### src/rtl/multi_ch_timer.sv
// Multi-channel trigger timer: each channel holds cf low for a mode-selected
// number of cycles after a trigger, then pulses done for one cycle.
module multi_ch_timer #(
  parameter int CH     = 4,
  parameter int WIDTH  = 16,
  parameter int T_BASE = 5,
  parameter int RETRIG = 0
) (
  input  logic               clk,
  input  logic               reset,
  input  logic [CH-1:0]      tr,
  input  logic [CH-1:0]      abort,
  input  logic [2*CH-1:0]    mode,
  input  logic [WIDTH-1:0]   ld_val,
  output logic [CH-1:0]      cf,
  output logic [CH-1:0]      done,
  output logic               all_idle
);

  if (CH < 1 || CH > 32) begin : g_bad_ch
    $error("multi_ch_timer: CH must be in 1..32");
  end
  if (T_BASE < 1) begin : g_bad_tbase
    $error("multi_ch_timer: T_BASE must be at least 1");
  end
  if (WIDTH < 64 && ((64'(3 * T_BASE)) >> WIDTH) != 64'd0) begin : g_bad_width
    $error("multi_ch_timer: 3*T_BASE does not fit in WIDTH bits");
  end

  localparam logic [WIDTH-1:0] D_BASE   = WIDTH'(T_BASE);
  localparam logic [WIDTH-1:0] D_TRIPLE = WIDTH'(3 * T_BASE);
  localparam logic [WIDTH-1:0] ONE      = WIDTH'(1);

  typedef enum logic {IDLE = 1'b0, RUN = 1'b1} state_t;

  for (genvar i = 0; i < CH; i++) begin : g_ch
    state_t           st, st_n;
    logic [WIDTH-1:0] cnt, cnt_n;
    logic [WIDTH-1:0] dly, dly_n;
    logic [WIDTH-1:0] d_res;
    logic             per, per_n;
    logic             done_q, done_n;
    logic [1:0]       m;

    assign m = mode[2*i +: 2];

    // Delay resolved from the live mode/ld_val; only latched on a (re)trigger.
    always_comb begin
      d_res = D_BASE;
      case (m)
        2'd0:    d_res = D_BASE;
        2'd1:    d_res = D_TRIPLE;
        2'd2:    d_res = (ld_val == '0) ? ONE : ld_val;
        default: d_res = D_BASE;
      endcase
    end

    always_comb begin
      st_n   = st;
      cnt_n  = cnt;
      dly_n  = dly;
      per_n  = per;
      done_n = 1'b0;
      if (abort[i]) begin
        st_n  = IDLE;
        cnt_n = '0;
      end else begin
        case (st)
          IDLE: begin
            if (tr[i]) begin
              st_n  = RUN;
              dly_n = d_res;
              per_n = (m == 2'd3);
              cnt_n = d_res - ONE;
            end
          end
          RUN: begin
            // A retrigger reload takes priority over expiry, so no done pulse.
            if (tr[i] && (RETRIG != 0)) begin
              dly_n = d_res;
              per_n = (m == 2'd3);
              cnt_n = d_res - ONE;
            end else if (cnt != '0) begin
              cnt_n = cnt - ONE;
            end else begin
              done_n = 1'b1;
              if (per) begin
                cnt_n = dly - ONE;
              end else begin
                st_n = IDLE;
              end
            end
          end
          default: begin
            st_n  = IDLE;
            cnt_n = '0;
          end
        endcase
      end
    end

    always_ff @(posedge clk or posedge reset) begin
      if (reset) begin
        st     <= IDLE;
        cnt    <= '0;
        dly    <= D_BASE;
        per    <= 1'b0;
        done_q <= 1'b0;
      end else begin
        st     <= st_n;
        cnt    <= cnt_n;
        dly    <= dly_n;
        per    <= per_n;
        done_q <= done_n;
      end
    end

    assign cf[i]   = (st == IDLE);
    assign done[i] = done_q;
  end

  assign all_idle = &cf;

endmodule

### config.mk
export PLATFORM = ihp-sg13g2
export DESIGN_NAME = multi_ch_timer
export DESIGN_NICKNAME = d
export VERILOG_FILES = /design/src/rtl/multi_ch_timer.sv
export SDC_FILE = /design/constraint.sdc
export NUM_CORES = 1
export LEC_CHECK = 0
export BUFFER_PORTS_ARGS = -buffer_cell sg13g2_buf_2
export CAP_MARGIN = 40
export CORE_MARGIN = 17
export CORE_UTILIZATION = 45
export DETAILED_ROUTE_END_ITERATION = 16
export SLEW_MARGIN = 5
export SYNTH_ARGS = -nofsm -noshare
export SYNTH_HDL_FRONTEND = slang
export SYNTH_SLANG_ARGS = --single-unit
### constraint.sdc
create_clock -name clk -period 3.4 [get_ports clk]
set_input_delay 0.51 -clock clk [delete_from_list [all_inputs] [get_ports clk]]
set_output_delay 0.51 -clock clk [all_outputs]
set_load 0.005 [all_outputs]
==> run metrics, run 1 <==
setup bufs post-CTS 0; Num CTS Buffers a little under 50; vias in the first global route about 9k; post-cts hold buffer count 0; port bufs 42; Ports between 40 and 50; Final Hold Vio Count 0; DR vias 8707; worst-path cell chain buf_1, buf_1, nor2b_1, and2_1, a221oi_1, a221oi_1, nand4_1, buf_1, or4_1, nand3_1; H-tree levels 5; YS warnings 1; total congestion overflow 0; Required @ worst endpoint 3650 ps; Root Buffer buf_8; Finished Layout Cells ~1.3k; cell mode on critical path buf_1; Final Hold Slack 274.3 ps; slew of the pin with the lowest slew margin between 500 and 600 ps; first-pass GRT wire length around 57000 um; critical path startpoint category flip-flop; Synth area leader dfrbpq_1; post-CTS sizing 0; Pre-Repair DR Iteration Count 5; clock skew 11.70 ps; nets 1294; Seq cells post-synth 140; final antenna-violating net count 0; Core Area 36560 um2; dominant synthesized flop cell dfrbpq_1; final WL roughly 36000 um; crit end category flip-flop; footprint of the multi-input gates ~8800 um2; WL per Instance ~29 um; RSZ-0062 raised after global routing no; top-area cell type share of the netlist area 0.4047; area fraction in and, or, nand and nor cells after synthesis 0.3182; unique cell type count in the Yosys netlist 38; Placer Congestion about 0.47; final period utilization 0.6475; Die Wd between 200 and 250 um; num rows 50; DRC viols 0; # diodes 0; Period minus WS final around 2200 ps; status complete, but fails checks; worst-case vdd ir drop ~0.0048 V; Register Area about 6900 um2; Synth Cell Area 16950 um2; initial DRC count slightly below 600; initial antenna violation count 0; CTS tree done; Slowest Stage Delay on Critical Path a little over 300 ps; Fillers approximately 2.2k; syn_nets 1215; # Taps 0; Setup Slack @ Placement between 1000 and 1500 ps; Compound-Gate Fraction of Synth Area 0.1643; Crit path arrival time around 2500 ps; die area 52020 um2; Hold Crit Class in -> reg; clock tree buffer depth 3; CP max stage cell a221oi_1; PD cells between 300 and 400 nW/um2; Peak Freq 454.2 MHz; die height approximately 230 um; post-synthesis cell count about 1.2k; # clock sinks 140; Syn Area/Cell 14.35 um2; synth-to-layout area growth 9.282%; final-report setup violation count 0; portion of netlist area occupied by mux cells 0.01713; Final HPWL DP between 20000 and 30000 um; layout cell share with drive strength beyond 1 0.09528; pins over their fanout limit 1; Power, Total roughly 5.7 mW; clock-pin slew on the worst setup and hold paths roughly 30 ps; Initial Util 0.4636; sequential fraction of the synthesis area 0.4047; maximum number of pins on one net before global-route repair 17; Slew headroom 0.7821; placed cells around 1.2k; critical path type reg -> reg; main combinational cell family by area after synthesis simple AND/OR/NAND/NOR gates; xor and xnor area share after synthesis 0.01799; Setup Total Neg Slack 0 ps; max-cap check violation count 0; final worst slack around 1200 ps; failing checks fanout limit; worst-path fanout max 8; vias per cell approximately 7; Clock Latency Late Sink 370 ps; GRT Overall Usage 0.09338; ranking of synthesized cells by area dfrbpq_1 (40%), nand2_1 (7.7%), o21ai_1 (7.6%); Leak Pwr about 1200 nW; Slew Limit Fails 0
## logic make-up after synthesis
group,Yosys count
DFF,140
xor gates and xnor gates,21
and+or+nand+nor,579
muxes,16
AOI/OAI and AO/OA,275
buffers and inverters,150
## cell type report
class | count | area share
multi-input combinational | 891 | 0.4736
sequential | 140 | 0.3703
clock buffer | 49 | 0.08121
timing repair buffer | 143 | 0.06015
inverter | 35 | 0.01117
clock inverter | 12 | 0.003527
## cell usage in the layout (no fill, tap or decap), types with 3 or more instances in the layout
master,instances
a21o_1,29
a21oi_1,50
a21oi_2,3
a221oi_1,21
a22oi_1,30
and2_1,35
and3_1,12
and4_1,12
buf_1,101
buf_16,16
buf_2,42
buf_8,33
dfrbpq_1,140
inv_1,42
inv_2,3
mux2_1,16
nand2_1,180
nand2b_1,24
nand3_1,57
nand3b_1,18
nand4_1,30
nor2_1,75
nor2b_1,16
nor3_1,32
nor4_1,25
nor4_2,14
o21ai_1,142
or2_1,15
or3_1,12
or4_1,14
xnor2_1,15
xor2_1,6
## per-stage QoR
step	utilization	instance area, um2
2_1_floorplan	-	16950
5_1_grt	0.5066	18520
6_report	0.5066	18520
3_3_place_gp	0.4637	16950
3_5_place_dp	0.4637	16950
4_1_cts	0.5066	18520
## metal layers
metal,wire [um],track usage,share of wire,vias up
Metal3,16520,0.1551,0.45,183
Metal5,79,0,0.0022,-
Metal2,18760,0.2239,0.51,4078
Metal1,-,-,-,4440
Metal4,1076,0.001344,0.030,6
## power breakdown
part,switching (mW),internal [mW]
Sequential,0.117,2.51
Combinational,0.671,0.369
Clock,0.608,1.40
Total,1.40,4.29
## state kept, by name, summed over array words and instances (netlist names)
register     cells
g_ch.done_q      4
g_ch.st          4
g_ch.per         4
g_ch.cnt        64
g_ch.dly        64
## cell usage after synthesis (30+ instances only)
cell type	n
nand3_1	57
nor2_1	75
and2_1	35
a22oi_1	30
nor3_1	32
buf_2	31
a21oi_1	50
inv_1	30
o21ai_1	142
nand4_1	30
nand2_1	180
buf_1	65
dfrbpq_1	140
## worst max-delay path: cells and delay by family, from the launching register on
family | cells | cell delay (ps)
and+or+nand+nor | 5 | 850
AOI/OAI and AO/OA | 2 | 370
DFF | 1 | 220
buffers and inverters | 3 | 620
## final timing paths
path	start	end	slack, ps	depth (start not counted)
max in group asynchronous	reset	g_ch[0].dly[4]	2010	6
worst min register to register	g_ch[0].dly[3]	g_ch[0].dly[3]	280	2
worst max-delay path	g_ch[3].st	g_ch[3].cnt[13]	1200	10
worst min-delay path	abort[2]	g_ch[2].done_q	270	2
min in group asynchronous	reset	g_ch[2].dly[13]	610	3
worst max register to register	g_ch[3].st	g_ch[3].cnt[13]	1200	10
Note: power is estimated with default switching activity, not from simulation.
==> inputs of run 2 (changes only) <==
==> constraint.sdc (replaced) <==
create_clock -name clk -period 2 [get_ports clk]
set_input_delay 0.3 -clock clk [delete_from_list [all_inputs] [get_ports clk]]
set_output_delay 0.3 -clock clk [all_outputs]
set_load 0.005 [all_outputs]
==> run metrics, run 2 (synthesis results as in run 1) <==
RSZ-0062 raised after global routing no (unchanged); total congestion overflow 0 (unchanged); clock tree buffer depth 3 (unchanged); Ports 43 (unchanged); Core Area 36560 um2 (unchanged); DRC viols 0 (unchanged); utilization after layout 0.5160 (was 0.5066); CTS tree done (unchanged); # Taps 0 (unchanged); commonest non-fill, non-tap cell in the layout nand2_1 (unchanged); r2r setup slk 170 ps (was 1200 ps); die height 228.1 um (unchanged); final WL 36890 um (was 36440 um); Reg2Reg Depth 8 (was 10); initial DRC count 606 (was 593); top flop regs g_ch.cnt x64, g_ch.dly x64 (unchanged); worst reg2reg endpoint g_ch[3].cnt[11] (was g_ch[3].cnt[13]); Setup Total Neg Slack 0 ps (unchanged); synth-to-layout area growth 11.32% (was 9.282%); Final HPWL DP 28690 um (was 28120 um); final antenna-violating net count 0 (unchanged); # clock sinks 140 (unchanged); WL per Instance 28.10 um (was 28.69 um); port bufs 42 (unchanged); vias per cell 6.796 (was 6.856); Crit path arrival time 2080 ps (was 2460 ps); vias in the first global route 8963 (was 8847); critical path type reg -> reg (unchanged); Period minus WS final 1828 ps (was 2202 ps); Final Hold Vio Count 0 (unchanged); Die Wd 228.1 um (unchanged); final-report setup violation count 0 (unchanged); worst reg2reg startpoint g_ch[3].cnt[9] (was g_ch[3].st); most frequent cells in the layout nand2_1 (180), o21ai_1 (142), dfrbpq_1 (140) (unchanged); post-CTS sizing 0 (unchanged); initial antenna violation count 0 (unchanged); Fillers 2116 (was 2159); Setup crit start g_ch[3].cnt[9] (was g_ch[3].st); Critical Path End g_ch[3].cnt[11] (was g_ch[3].cnt[13]); placed cells 1252 (was 1209); H-tree levels 5 (unchanged); Required @ worst endpoint 2250 ps (was 3650 ps); Leak Pwr 1211 nW (was 1221 nW); slew of the pin with the lowest slew margin 423.3 ps (was 546.4 ps); worst-path cell chain nor4_2, and4_1, a21o_1, a221oi_1, buf_1, nand4_1, or4_1, nand3_1 (was buf_1, buf_1, nor2b_1, and2_1, a221oi_1, a221oi_1, nand4_1, buf_1, or4_1, nand3_1); Initial Util 0.4636 (unchanged); maximum number of pins on one net before global-route repair 17 (unchanged); final period utilization 0.9139 (was 0.6475); clock-pin slew on the worst setup and hold paths 30 ps (about the same); num rows 50 (unchanged); # diodes 0 (unchanged); status complete, but fails checks (unchanged); setup bufs post-CTS 0 (unchanged); max-cap check violation count 0 (unchanged); Clock Latency Late Sink 370 ps (about the same); Finished Layout Cells 1313 (was 1270); post-cts hold buffer count 0 (unchanged); Placer Congestion 0.4612 (was 0.4656); Slowest Stage Delay on Critical Path 290 ps (was 310 ps); nets 1337 (was 1294); layout cell share with drive strength beyond 1 0.1021 (was 0.09528); GRT Overall Usage 0.09473 (was 0.09338); Pre-Repair DR Iteration Count 5 (unchanged); first-pass GRT wire length 58150 um (was 57230 um); clock skew 6.534 ps (was 11.70 ps); pins over their fanout limit 1 (unchanged); Root Buffer buf_8 (unchanged); CP max stage cell nand4_1 (was a221oi_1); Slew headroom 0.8312 (was 0.7821); worst-path fanout max 8 (unchanged); DR vias 8923 (was 8707); Peak Freq 547.1 MHz (was 454.2 MHz); die area 52020 um2 (unchanged); Hold Crit Class in -> reg (unchanged); Slew Limit Fails 0 (unchanged); worst-case vdd ir drop 0.008089 V (was 0.004769 V); PD cells 515.6 nW/um2 (was 306.8 nW/um2); failing checks fanout limit (unchanged); crit end category flip-flop (unchanged); critical path startpoint category flip-flop (unchanged); Num CTS Buffers 49 (unchanged)
-- run 2: critical path: cells and delay by family, from the launching register on --
| family | cells | cell delay, ps |
|---|---|---|
| and+or+nand+nor | 5 | 900 |
| AOI/OAI and AO/OA | 2 | 380 |
| DFF | 1 | 270 |
| buffers and inverters | 1 | 170 |
-- run 2: worst min path at each step --
| stage | to | start | depth (start not counted) | slack [ps] |
|---|---|---|---|---|
| 2_1_floorplan | g_ch[0].dly[10] | g_ch[0].dly[10] | 2 | 260 |
| 3_3_place_gp | g_ch[2].dly[8] | g_ch[2].dly[8] | 2 | 270 |
| 3_5_place_dp | g_ch[2].dly[6] | g_ch[2].dly[6] | 2 | 280 |
| 4_1_cts | g_ch[2].done_q | abort[2] | 2 | 40 |
| 5_1_grt | g_ch[2].done_q | abort[2] | 2 | 40 |
| 6_report | g_ch[2].done_q | abort[2] | 2 | 60 |
-- run 2: where the power goes --
group	internal (mW)	switching [mW]	total [mW]
Combinational	0.670	1.15	1.82
Sequential	4.27	0.199	4.47
Clock	2.39	1.05	3.44
Total	7.33	2.40	9.73
-- run 2: cell type report --
class / count / area [um2] / area share
clock buffer: 49 / 1504 / 0.07973
timing repair buffer: 186 / 1446 / 0.07665
multi-input combinational: 891 / 8784 / 0.4656
inverter: 35 / 208.7 / 0.01106
sequential: 140 / 6858 / 0.3635
clock inverter: 12 / 65.32 / 0.003462
-- run 2: metrics by stage --
stage                     total power [mW]  cell area (um2)  hold slack, ps  setup WS (ps)
after floorplan                      5.857            16950           261.0          271.3
after global placement               6.258            17290           271.2          59.04
after detailed placement             6.279            17290           275.3          20.23
after CTS                            9.717            18860           36.27          169.1
after global routing                 10.11            18870           38.38          26.48
final                                9.727            18870           60.09          172.2
-- run 2: per-layer routing --
metal   GRT usage  vias to the layer above  wire (um)
Metal1          -                     4522          -
Metal2     0.2309                     4195      18910
Metal3     0.1536                      204      16690
Metal4   0.002436                        2       1268
Metal5          0                        -         21
